### config.mk
export PLATFORM = ihp-sg13g2
export DESIGN_NAME = ddu_run_ctrl
export DESIGN_NICKNAME = d
export VERILOG_FILES = /design/src/rtl/ddu_run_ctrl.sv
export SDC_FILE = /design/constraint.sdc
export NUM_CORES = 1
export LEC_CHECK = 0
export BUFFER_PORTS_ARGS = -buffer_cell sg13g2_buf_2
export CORE_ASPECT_RATIO = 1.5
export CORE_MARGIN = 20
export CORE_UTILIZATION = 54
export CTS_BUF_LIST = sg13g2_buf_8
export DETAILED_ROUTE_END_ITERATION = 10
export PLACE_DENSITY = 0.83
export REMOVE_ABC_BUFFERS = 1
export SYNTH_ARGS = -nofsm -noshare
export SYNTH_HDL_FRONTEND = slang
export SYNTH_SLANG_ARGS = --single-unit
### constraint.sdc
create_clock -name clk_500 -period 1.1 [get_ports clk_500]
set_input_delay 0.165 -clock clk_500 [delete_from_list [all_inputs] [get_ports clk_500]]
set_output_delay 0.165 -clock clk_500 [all_outputs]
set_load 0.02 [all_outputs]
### src/rtl/ddu_run_ctrl.sv
// Debug run controller: single-clock CPU enable sequencing (run / cycle step /
// instruction step / PC breakpoint), button debounce and debug read-address control.
module ddu_run_ctrl #(
    parameter int unsigned DEB_CYCLES   = 10,
    parameter int unsigned REPEAT_DELAY = 250,
    parameter int unsigned REPEAT_RATE  = 50,
    parameter logic [3:0]  FETCH_STATE  = 4'd0
) (
    input  logic        clk_500,
    input  logic        rst_n,
    input  logic        cont,
    input  logic        step,
    input  logic        instr_mode,
    input  logic        inc,
    input  logic        dec,
    input  logic        bp_en,
    input  logic [31:0] bp_addr,
    input  logic [31:0] pc_addr,
    input  logic [3:0]  state,
    output logic        cpu_en,
    output logic [7:0]  ddu_raddr,
    output logic        halted,
    output logic        bp_hit
);

    localparam logic [1:0] HALT     = 2'd0;
    localparam logic [1:0] RUN      = 2'd1;
    localparam logic [1:0] STEP_CYC = 2'd2;
    localparam logic [1:0] STEP_INS = 2'd3;

    localparam int unsigned DEB_W   = $clog2(DEB_CYCLES + 1) + 1;
    localparam int unsigned REP_MAX = (REPEAT_DELAY > REPEAT_RATE) ? REPEAT_DELAY : REPEAT_RATE;
    localparam int unsigned REP_W   = $clog2(REP_MAX + 1) + 1;

    // Synchronizer bit order: {instr_mode, dec, inc, step, cont}
    logic [4:0] sync_a;
    logic [4:0] sync_b;

    always_ff @(posedge clk_500 or negedge rst_n) begin
        if (!rst_n) begin
            sync_a <= '0;
            sync_b <= '0;
        end else begin
            sync_a <= {instr_mode, dec, inc, step, cont};
            sync_b <= sync_a;
        end
    end

    logic       s_cont;
    logic       s_mode;
    logic [2:0] deb_in;

    assign s_cont = sync_b[0];
    assign s_mode = sync_b[4];
    assign deb_in = sync_b[3:1];

    // Debounce bit order: {dec, inc, step}
    logic [2:0]       deb;
    logic [2:0]       deb_d;
    logic [DEB_W-1:0] deb_cnt [3];

    always_ff @(posedge clk_500 or negedge rst_n) begin
        if (!rst_n) begin
            deb   <= '0;
            deb_d <= '0;
            for (int unsigned i = 0; i < 3; i++) begin
                deb_cnt[i] <= '0;
            end
        end else begin
            deb_d <= deb;
            for (int unsigned i = 0; i < 3; i++) begin
                if (deb_in[i] != deb[i]) begin
                    if (deb_cnt[i] == DEB_W'(DEB_CYCLES - 1)) begin
                        deb[i]     <= deb_in[i];
                        deb_cnt[i] <= '0;
                    end else begin
                        deb_cnt[i] <= deb_cnt[i] + 1'b1;
                    end
                end else begin
                    deb_cnt[i] <= '0;
                end
            end
        end
    end

    logic step_rise;
    logic inc_deb;
    logic dec_deb;
    logic inc_rise;
    logic dec_rise;

    assign step_rise = deb[0] & ~deb_d[0];
    assign inc_deb   = deb[1];
    assign dec_deb   = deb[2];
    assign inc_rise  = deb[1] & ~deb_d[1];
    assign dec_rise  = deb[2] & ~deb_d[2];

    // The cont edge detector is only trusted once both it and the synchronizer
    // hold real samples, so a switch left on through reset does not start a run.
    logic [1:0] prime_cnt;
    logic       cont_d;
    logic       cont_rise;

    always_ff @(posedge clk_500 or negedge rst_n) begin
        if (!rst_n) begin
            prime_cnt <= '0;
            cont_d    <= 1'b0;
        end else begin
            cont_d <= s_cont;
            if (prime_cnt != 2'd3) begin
                prime_cnt <= prime_cnt + 2'd1;
            end
        end
    end

    assign cont_rise = (prime_cnt == 2'd3) & s_cont & ~cont_d;

    logic [1:0] fsm;
    logic [1:0] fsm_nx;
    logic       bp_armed;
    logic       at_fetch;
    logic       bp_cond;
    logic       ins_done;
    logic       hit;

    assign at_fetch = (state == FETCH_STATE);
    assign bp_cond  = bp_en & bp_armed & (pc_addr == bp_addr) & at_fetch;
    assign ins_done = (fsm == STEP_INS) & bp_armed & at_fetch;

    always_comb begin
        fsm_nx = fsm;
        hit    = 1'b0;
        case (fsm)
            HALT: begin
                if (cont_rise) begin
                    fsm_nx = RUN;
                end else if (step_rise) begin
                    fsm_nx = s_mode ? STEP_INS : STEP_CYC;
                end
            end
            RUN: begin
                if (bp_cond) begin
                    fsm_nx = HALT;
                    hit    = 1'b1;
                end else if (!s_cont) begin
                    fsm_nx = HALT;
                end
            end
            STEP_CYC: fsm_nx = HALT;
            STEP_INS: begin
                if (bp_cond) begin
                    fsm_nx = HALT;
                    hit    = 1'b1;
                end else if (cont_rise) begin
                    fsm_nx = RUN;
                end else if (ins_done) begin
                    fsm_nx = HALT;
                end
            end
            default: fsm_nx = HALT;
        endcase
    end

    // The enable is decoded from the registered FSM and masked by the CPU's own
    // registered state/PC, so the CPU stops exactly on the fetch being checked.
    always_comb begin
        cpu_en = 1'b0;
        case (fsm)
            RUN:      cpu_en = ~bp_cond;
            STEP_CYC: cpu_en = 1'b1;
            STEP_INS: cpu_en = ~bp_cond & ~ins_done;
            default:  cpu_en = 1'b0;
        endcase
    end

    always_ff @(posedge clk_500 or negedge rst_n) begin
        if (!rst_n) begin
            fsm      <= HALT;
            bp_hit   <= 1'b0;
            bp_armed <= 1'b0;
        end else begin
            fsm <= fsm_nx;
            if ((fsm == HALT) && (fsm_nx != HALT)) begin
                bp_hit   <= 1'b0;
                bp_armed <= 1'b0;
            end else if (hit) begin
                bp_hit   <= 1'b1;
                bp_armed <= 1'b0;
            end else if (cpu_en) begin
                bp_armed <= 1'b1;
            end
        end
    end

    assign halted = (fsm == HALT);

    logic [REP_W-1:0] rep_cnt;
    logic             repeating;
    logic [7:0]       addr_step;

    assign addr_step = inc_deb ? (ddu_raddr + 8'd1) : (ddu_raddr - 8'd1);

    // Repeat timing: REPEAT_DELAY cycles of silence after the press, then one
    // step at the end of every REPEAT_RATE window.
    always_ff @(posedge clk_500 or negedge rst_n) begin
        if (!rst_n) begin
            ddu_raddr <= '0;
            rep_cnt   <= '0;
            repeating <= 1'b0;
        end else if (inc_deb == dec_deb) begin
            rep_cnt   <= '0;
            repeating <= 1'b0;
        end else if (inc_rise || dec_rise) begin
            ddu_raddr <= addr_step;
            rep_cnt   <= '0;
            repeating <= 1'b0;
        end else if (!repeating) begin
            if (rep_cnt == REP_W'(REPEAT_DELAY - 1)) begin
                repeating <= 1'b1;
                rep_cnt   <= '0;
            end else begin
                rep_cnt <= rep_cnt + 1'b1;
            end
        end else if (rep_cnt == REP_W'(REPEAT_RATE - 1)) begin
            ddu_raddr <= addr_step;
            rep_cnt   <= '0;
        end else begin
            rep_cnt <= rep_cnt + 1'b1;
        end
    end

endmodule

==> results of run 1 <==
## metal layers
layer / up-vias / GRT usage
Metal2: 982 / 0.2052
Metal4: 0 / 0
Metal3: 37 / 0.09729
Metal5: - / 0
Metal1: 1193 / -
## worst register-to-register path, stage delays in order, from the launching register on
cell      delay (ps)
dfrbpq_1         170
nand2b_1         110
nor4_2           190
nand4_1          210
o21ai_1          220
nor2_1            90
## final timing paths
path                               to  slack, ps  cells past startpoint   startpoint
setup / recovery               cpu_en       -150                      8  pc_addr[29]
hold / removal              sync_a[2]         80                      1          inc
max in group asynchronous   sync_a[3]        480                      3        rst_n
setup reg to reg           rep_cnt[7]        -10                      5   rep_cnt[1]
min in group asynchronous  rep_cnt[4]        330                      2        rst_n
hold reg to reg             sync_b[4]        190                      0    sync_a[4]
## cell type report
class / count / share of cell area
Clock buffer: 9 / 0.03264
Inverter: 9 / 0.007531
Multi-Input combinational cell: 190 / 0.3439
Sequential cell: 56 / 0.4232
Timing Repair Buffer: 121 / 0.1927
## repair_timing
item	4_1_cts	5_1_grt
resized for setup	8	12
pin swaps	7	12
setup buffers	2	4
endpoints found under the setup margin	1	12
## per-stage QoR
step	area (um^2)	hold WS [ps]	setup TNS [ps]
6_report	6505	77.30	-159.8
5_1_grt	6505	61.05	-351.6
4_1_cts	6349	68.21	-103.6
3_5_place_dp	6009	186.6	-504.6
3_3_place_gp	6009	184.6	-385.0
2_1_floorplan	4997	183.6	0
## kinds of logic after synthesis
group | after synthesis
AOI/OAI and AO/OA | 24
xor gates and xnor gates | 63
buffers and inverters | 12
DFF | 56
muxes | 3
and+or+nand+nor | 100
## sequential cells by signal, indices dropped and copies added, names as in the netlist
| signal | flops |
|---|---|
| deb_d | 3 |
| ddu_raddr | 8 |
| prime_cnt | 2 |
| fsm | 2 |
| bp_armed | 1 |
| rep_cnt | 9 |
| cont_d | 1 |
| deb_cnt | 15 |
| bp_hit | 1 |
| sync_b | 5 |
| sync_a | 5 |
| deb | 3 |
| repeating | 1 |
## power by group
group | switching [uW] | internal [uW]
combinational | 396 | 409
clock | 432 | 601
sequential | 170 | 3070
## cells in the final DEF, fill, tap and decap left out, drive strengths merged, types with 3 or more instances in the layout
| cell type | count |
|---|---|
| a21oi | 10 |
| a22oi | 5 |
| and2 | 4 |
| and4 | 4 |
| buf | 130 |
| dfrbpq | 56 |
| inv | 9 |
| mux2 | 3 |
| nand2 | 13 |
| nand2b | 11 |
| nand3 | 9 |
| nand4 | 8 |
| nor2 | 19 |
| nor3 | 8 |
| nor4 | 16 |
| o21ai | 8 |
| xnor2 | 13 |
| xor2 | 50 |
==> flow_metrics.tcl, run 1 <==
set metrics [dict create \
    routed.top_layer "Metal4" \
    post-place-cells 370 \
    synth_most_common_cell "dfrbpq_1" \
    synth_top_area_share 0.5447 \
    wl_metal4_um 122 \
    num_antenna_cells 0 \
    netlist_top_cells_count "dfrbpq_1, xor2_1, nor2_1, nand2_1, xnor2_1" \
    grt_pass1_vias 2143 \
    hold_path_class "primary input to register" \
    rsz0062_at_grt "yes" \
    yosys.area_share.simple 0.1992 \
    slew_viol_final 0 \
    wl_metal2_mm 5.602 \
    die_area_um2 18810 \
    endpoint_kind "output port" \
    hold_buffers 0 \
    synth_comb_area_leader "simple AND/OR/NAND/NOR gates" \
    die_y_um 158.3 \
    seqCellArea_um2 2752 \
    cpMostUsedCell "buf_2" \
    synthCells 258 \
    hpwlAfterDp_mm 7.929 \
    area_growth_pct 29.14 \
    synthesis.area_um2 5037 \
    clk_pin_slew_ps 30 \
    ant_nets 0 \
    leakage_uw 0.1961 \
    fin_util 0.7331 \
    post-route-drc-count 0 \
    synth_ff_type "dfrbpq_1" \
    num-fill-cells 380 \
    max_slew_margin 0.8533 \
    fin_crit_ps 1249 \
    cp_num_buf_inv 3 \
    drive_gt1_frac 0.3013 \
    clock_tree.buffer_depth 2 \
    drtIter0Drc 86 \
    dp_worst_setup_slack_ps -179.2 \
    worstPathCellList "buf_2 -> xor2_1 -> nor4_1 -> nand4_1 -> buf_2 -> nor3_2 -> a221oi_1 -> buf_2" \
    dieWidth_um 118.9 \
    synth_compound_area_frac 0.04607 \
    io_buffers 86 \
    grt_max_degree 9 \
    cp_top_family "simple AND/OR/NAND/NOR gates" \
    viasPerCell 5.745 \
    grtUsageTotal 0.07180 \
    synth_xor_area_frac 0.1816 \
    overflow 0 \
    cts_tree "done" \
    place.gp.congestion 0.6075 \
    cp_slowest_stage_delay_ps 180 \
    critical-path-slowest-cell "nor4_1" \
    setup_viol 3 \
    setup_ws_ps -149.1 \
    cts_max_level 3 \
    synthTopCellsByArea "dfrbpq_1, xor2_1, xnor2_1, nor2_1, nor4_2" \
    core_um2 8872 \
    worst_slew_pin_slew_ps 367.7 \
    cts_buffers 9 \
    antenna_found_initial 0 \
    p_per_area_nw_per_um2 781.3 \
    crit_arrival_ps 1080 \
    firstDrtPassIters 4 \
    num_rows 30 \
    finalCritPeriodShare 1.136 \
    clock_latency_ps 170 \
    ys_seq_area_frac 0.5447 \
    ir_drop_mv 9.644 \
    drv_fanout 0 \
    critPathRequiredTime_ps 940 \
    fin_cells 385 \
    clkSinkCount 56 \
    finalHoldViolations 0 \
    grt_pass1_wl_mm 14.46 \
    metal3_length_mm 4.102 \
    status "complete, but fails checks" \
    synth-seq-cells 56 \
    initial_core_util 0.5677 \
    crit_type "primary input to output port" \
    wirelength_mm 9.827 \
    cp-start-kind "primary input" \
    taps 0 \
    avgSynthCellArea_um2 19.52 \
    cts_root_buf "buf_8" \
    clock_skew_ps 2.309 \
    yosysTopAreaCell "dfrbpq_1" \
    final_nets 463 \
    synth.distinct_cells 29 \
    power_uw 5082 \
    max_freq_ghz 0.8006 \
    ios 87 \
    synthMuxAreaShare 0.01081 \
    crit_fanout 2 \
    via_count 2212 \
    multi_input_area_um2 2237 \
    ys_warn_count 1 \
    violations "setup timing" \
    wl_per_cell_um 25.52 \
    drv_cap 0 \
]
(Power assumes the default switching activity.)
==> run 2: changes to the inputs <==
--- a/config.mk
+++ b/config.mk
@@ -5,6 +5,7 @@
 export SDC_FILE = /design/constraint.sdc
 export NUM_CORES = 1
 export LEC_CHECK = 0
+export ABC_CLOCK_PERIOD_IN_PS = 1400
 export BUFFER_PORTS_ARGS = -buffer_cell sg13g2_buf_2
 export CORE_ASPECT_RATIO = 1.5
 export CORE_MARGIN = 20
==> constraint.sdc (replaced) <==
create_clock -name clk_500 -period 1.4 [get_ports clk_500]
set_input_delay 0.21 -clock clk_500 [delete_from_list [all_inputs] [get_ports clk_500]]
set_output_delay 0.21 -clock clk_500 [all_outputs]
set_load 0.02 [all_outputs]
==> flow_metrics.tcl, run 2 (synthesis results as in run 1) <==
set metrics [dict create \
    cts_buffers 9 \
    p_sw_frac 0.1940 \
    cp_num_buf_inv 2 \
    max_freq_ghz 0.7375 \
    hold_path_class "primary input to register" \
    cts_max_level 3 \
    firstDrtPassIters 4 \
    whs_ps 123.6 \
    multi_input_area_um2 2215 \
    cp_slowest_stage_delay_ps 180 \
    critPathRequiredTime_ps 1190 \
    clock_skew_ps 3.111 \
    leakage_uw 0.2096 \
    final_cell_mix "buf_2, dfrbpq_1, xor2_1" \
    ir_drop_mv 13.38 \
    crit_arrival_ps 1150 \
    cp.depth 7 \
    num_rows 30 \
    setup_viol 0 \
    grt_max_degree 9 \
    largest-register "deb_cnt" \
    core_um2 8872 \
    wirelength_mm 9.041 \
    cpMostUsedCell "buf_2" \
    worst_hold_startpoint "instr_mode" \
    finalCritPeriodShare 0.9686 \
    p_clk_frac 0.206 \
    antenna_found_initial 0 \
    post-place-cells 356 \
    drv_fanout 0 \
    clock_latency_ps 170 \
    final_common_cell "buf_2" \
    crit_start "state[2]" \
    finalHoldViolations 0 \
    endpoint_kind "output port" \
    clk_pin_slew_ps 30 \
    drtIter0Drc 72 \
    clkSinkCount 56 \
    worst_slew_pin_slew_ps 333.8 \
    num-fill-cells 406 \
    tns_ps 0 \
    viasPerCell 5.740 \
    cp_top_family "simple AND/OR/NAND/NOR gates" \
    whs_path_depth 1 \
    pwr-share-seq 0.654 \
    crit_fanout 2 \
    dieWidth_um 118.9 \
    area_growth_pct 21.58 \
    die_area_um2 18810 \
    power_uw 3920 \
    p_per_area_nw_per_um2 640.1 \
    grt_pass1_wl_mm 13.72 \
    fin_cells 366 \
    grt_pass1_vias 2128 \
    via_count 2101 \
    rsz0062_at_grt "no" \
    ant_nets 0 \
    slew_viol_final 0 \
    rr_startpoint "rep_cnt[0]" \
    fin_crit_ps 1356 \
    wl_per_cell_um 24.70 \
    taps 0 \
    clock_tree.buffer_depth 2 \
    status "complete, no violations" \
    num_antenna_cells 0 \
    critical-path-slowest-cell "and4_1" \
    p_int_uw 3159 \
    cts_root_buf "buf_8" \
    grtUsageTotal 0.06704 \
    overflow 0 \
    max_slew_margin 0.8669 \
    ios 87 \
    post-route-drc-count 0 \
    hpwlAfterDp_mm 7.526 \
    cts_tree "done" \
    initial_core_util 0.5677 \
    io_buffers 86 \
    drv_cap 0 \
    crit_type "primary input to output port" \
    largest_register_ffs 15 \
    worstPathCellList "buf_2 -> nor4_2 -> and4_1 -> nand4_1 -> nor3_2 -> a221oi_1 -> buf_2" \
    final_nets 444 \
    reg_top3 "deb_cnt x15, rep_cnt x9, ddu_raddr x8" \
    place.gp.congestion 0.6059 \
    pwr-share-comb 0.140 \
    reg2reg_depth 6 \
    seqCellArea_um2 2743 \
    p_sw_uw 760.3 \
    drive_gt1_frac 0.2951 \
    cp-start-kind "primary input" \
    die_y_um 158.3 \
]
-- run 2: cell count changes in the layout (fill, tap and decap cells not counted) --
| cell | previous run | this run |
|---|---|---|
| buf_2 | 81 | 90 |
| buf_1 | 30 | 12 |
| nor4_2 | 9 | 7 |
| dfrbpq_1 | 51 | 56 |
| dfrbpq_2 | 5 | 0 |
| buf_8 | 16 | 9 |
| buf_16 | 3 | 0 |
| nor4_1 | 7 | 9 |
-- run 2: metal layers --
metal,routed length [um],GRT usage,vias up
Metal2,4988,0.1794,924
Metal1,-,-,1157
Metal4,113,0,0
Metal3,3939,0.09977,20
Metal5,0,0,-
-- run 2: what timing repair did --
item                                    in CTS  in global routing
endpoints found under the setup margin       0                  1
hold buffers                                 0                  0
resized for setup                            0                  1
setup buffers                                0                  1
-- run 2: area by class of cell --
class / instances / share of cell area
flip-flops and latches: 56 / 0.4480
inverters: 9 / 0.008000
clock buffers: 9 / 0.03467
multi-input cells: 190 / 0.3618
repair buffers: 102 / 0.1476
-- run 2: power by group through the flow --
stage                     combinational (uW)  sequential (uW)  clock, uW
after global routing                     601             2590        873
after detailed placement                 552             2580          0
final                                    548             2560        809
after CTS                                557             2560        828
after global placement                   538             2570          0
after floorplan                          256             2600          0
-- run 2: worst register-to-register path, delay by kind of cell (launching register included) --
| kind | cells | stage delay [ps] |
|---|---|---|
| compound gates | 2 | 230 |
| xor+xnor | 1 | 130 |
| buf+inv | 1 | 160 |
| flops | 1 | 230 |
| simple gates | 2 | 320 |
-- run 2: final timing paths --
| kind | slack, ps | end |
|---|---|---|
| setup / recovery | 40 | cpu_en |
| hold reg to reg | 190 | sync_b[0] |
| min in group asynchronous | 250 | sync_a[1] |
| hold / removal | 120 | sync_a[4] |
| max in group asynchronous | 730 | deb_cnt[11] |
| setup reg to reg | 210 | ddu_raddr[7] |
-- run 2: stage by stage --
stage	setup WS [ps]	cell area, um^2	util
2_1_floorplan	222.1	4997	-
3_3_place_gp	56.96	5893	0.6642
3_5_place_dp	18.99	5893	0.6642
4_1_cts	18.33	6105	0.6881
5_1_grt	4.237	6124	0.6902
6_report	44.00	6124	0.6902
==> run 3: changes to the inputs <==
--- a/config.mk
+++ b/config.mk
@@ -12,7 +12,7 @@
 export CORE_UTILIZATION = 54
 export CTS_BUF_LIST = sg13g2_buf_8
 export DETAILED_ROUTE_END_ITERATION = 10
-export PLACE_DENSITY = 0.83
+export PLACE_DENSITY_LB_ADDON = 0.08
 export REMOVE_ABC_BUFFERS = 1
 export SYNTH_ARGS = -nofsm -noshare
 export SYNTH_HDL_FRONTEND = slang
==> flow_metrics.tcl, run 3 (synthesis results as in run 1) <==
set metrics [dict create \
    via_count 2092 \
    cts_max_level 3 \
    finalCritPeriodShare 0.9618 \
    cts_tree "done" \
    reg2reg_depth 6 \
    hold_path_class "primary input to register" \
    slew_viol_final 0 \
    wl_metal4_um 68 \
    p_clk_frac 0.209 \
    power_uw 3939 \
    drv_fanout 0 \
    final_nets 443 \
    pwr-share-seq 0.651 \
    fin_util 0.6916 \
    ant_nets 0 \
    num-fill-cells 410 \
    endpoint_kind "output port" \
    clock_skew_ps 2.726 \
    io_buffers 86 \
    post-place-cells 354 \
    core_um2 8872 \
    taps 0 \
    clock_latency_ps 170 \
    hpwlAfterDp_mm 7.247 \
    wl_metal2_mm 4.942 \
    initial_core_util 0.5677 \
    grt_pass1_wl_mm 13.84 \
    num_rows 30 \
    crit_arrival_ps 1140 \
    final_cell_mix "buf_2, dfrbpq_1, xor2_1" \
    pwr-share-comb 0.140 \
    crit_type "primary input to output port" \
    wl_per_cell_um 24.41 \
    finalHoldViolations 0 \
    max_freq_ghz 0.7426 \
    clkSinkCount 56 \
    p_int_uw 3158 \
    cp-start-kind "primary input" \
    clock_tree.buffer_depth 2 \
    fin_area_um2 6136 \
    fin_cells 365 \
    place_area_um2 5875 \
    final_common_cell "buf_2" \
    place.gp.congestion 0.5847 \
    firstDrtPassIters 4 \
    grtUsageTotal 0.06660 \
    metal3_length_mm 3.900 \
    critPathRequiredTime_ps 1190 \
    reg_top3 "deb_cnt x15, rep_cnt x9, ddu_raddr x8" \
    largest_register_ffs 15 \
    p_sw_uw 780.9 \
    p_per_area_nw_per_um2 641.9 \
    ir_drop_mv 10.05 \
    cts_root_buf "buf_8" \
    cts_buffers 9 \
    antenna_found_initial 0 \
    area_growth_pct 21.83 \
    p_sw_frac 0.1983 \
    clk_pin_slew_ps 30 \
    num_antenna_cells 0 \
    drv_cap 0 \
    die_y_um 158.3 \
    ios 87 \
    crit_fanout 2 \
    drtIter0Drc 45 \
    whs_path_depth 1 \
    wirelength_mm 8.910 \
    fin_crit_ps 1347 \
    overflow 0 \
    post-route-drc-count 0 \
    largest-register "deb_cnt" \
    grt_max_degree 9 \
    setup_viol 0 \
    viasPerCell 5.732 \
    max_slew_margin 0.8523 \
    leakage_uw 0.2092 \
    die_area_um2 18810 \
    worst_slew_pin_slew_ps 370.4 \
    grt_pass1_vias 2203 \
    tns_ps 0 \
    status "complete, no violations" \
    drive_gt1_frac 0.2986 \
    dieWidth_um 118.9 \
]
==> run 3: cell count changes in the layout (fill, tap and decap cells not counted), sizes merged <==
cell / previous run / this run
buf: 111 / 110
==> run 3: routing by layer <==
metal / up-vias / global-route usage / share of wire
Metal1: 1155 / - / -
Metal2: 923 / 0.1781 / 0.55
Metal3: 14 / 0.09920 / 0.44
Metal4: 0 / 0 / 0.0076
Metal5: - / 0 / 0
==> run 3: power by group through the flow <==
stage / registers (uW) / logic [uW] / clock network [uW]
after floorplan: 2600 / 256 / 0
after global routing: 2590 / 603 / 898
after detailed placement: 2580 / 551 / 0
after CTS: 2560 / 553 / 840
after global placement: 2580 / 536 / 0
final: 2560 / 553 / 821
==> run 3: what timing repair did <==
item | 4_1_cts | 5_1_grt
endpoints found under the setup margin | 0 | 1
resized for setup | 0 | 3
hold buffers | 0 | 0
setup buffers | 0 | 2
==> run 3: layout make-up <==
cell class / instances / area [um^2] / area share
Timing Repair Buffer: 101 / 894.5 / 0.1458
Sequential cell: 56 / 2743 / 0.4471
Clock buffer: 9 / 212.3 / 0.03459
Multi-Input combinational cell: 190 / 2237 / 0.3646
Inverter: 9 / 48.99 / 0.007983
==> run 3: final timing paths <==
kind	to	slack, ps	startpoint
min in group asynchronous	repeating	270	rst_n
min reg2reg	sync_b[1]	190	sync_a[1]
min	sync_a[0]	120	cont
max	cpu_en	50	pc_addr[24]
max reg2reg	ddu_raddr[7]	150	deb[1]
max in group asynchronous	prime_cnt[1]	680	rst_n
==> run 3: metrics by stage <==
step	worst slack [ps]	hold WS [ps]
after floorplan	222.1	183.6
after detailed placement	32.40	184.2
final	53.46	123.3
after global placement	47.31	184.2
after CTS	29.06	115.1
after global routing	-32.44	109.3
==> run 3: worst max-delay path: stages <==
cell      delay [ps]
buf_2             60
xor2_1           100
nor4_1           170
nand4_1          140
buf_2            120
nor3_2           100
a221oi_1         100
buf_2            120
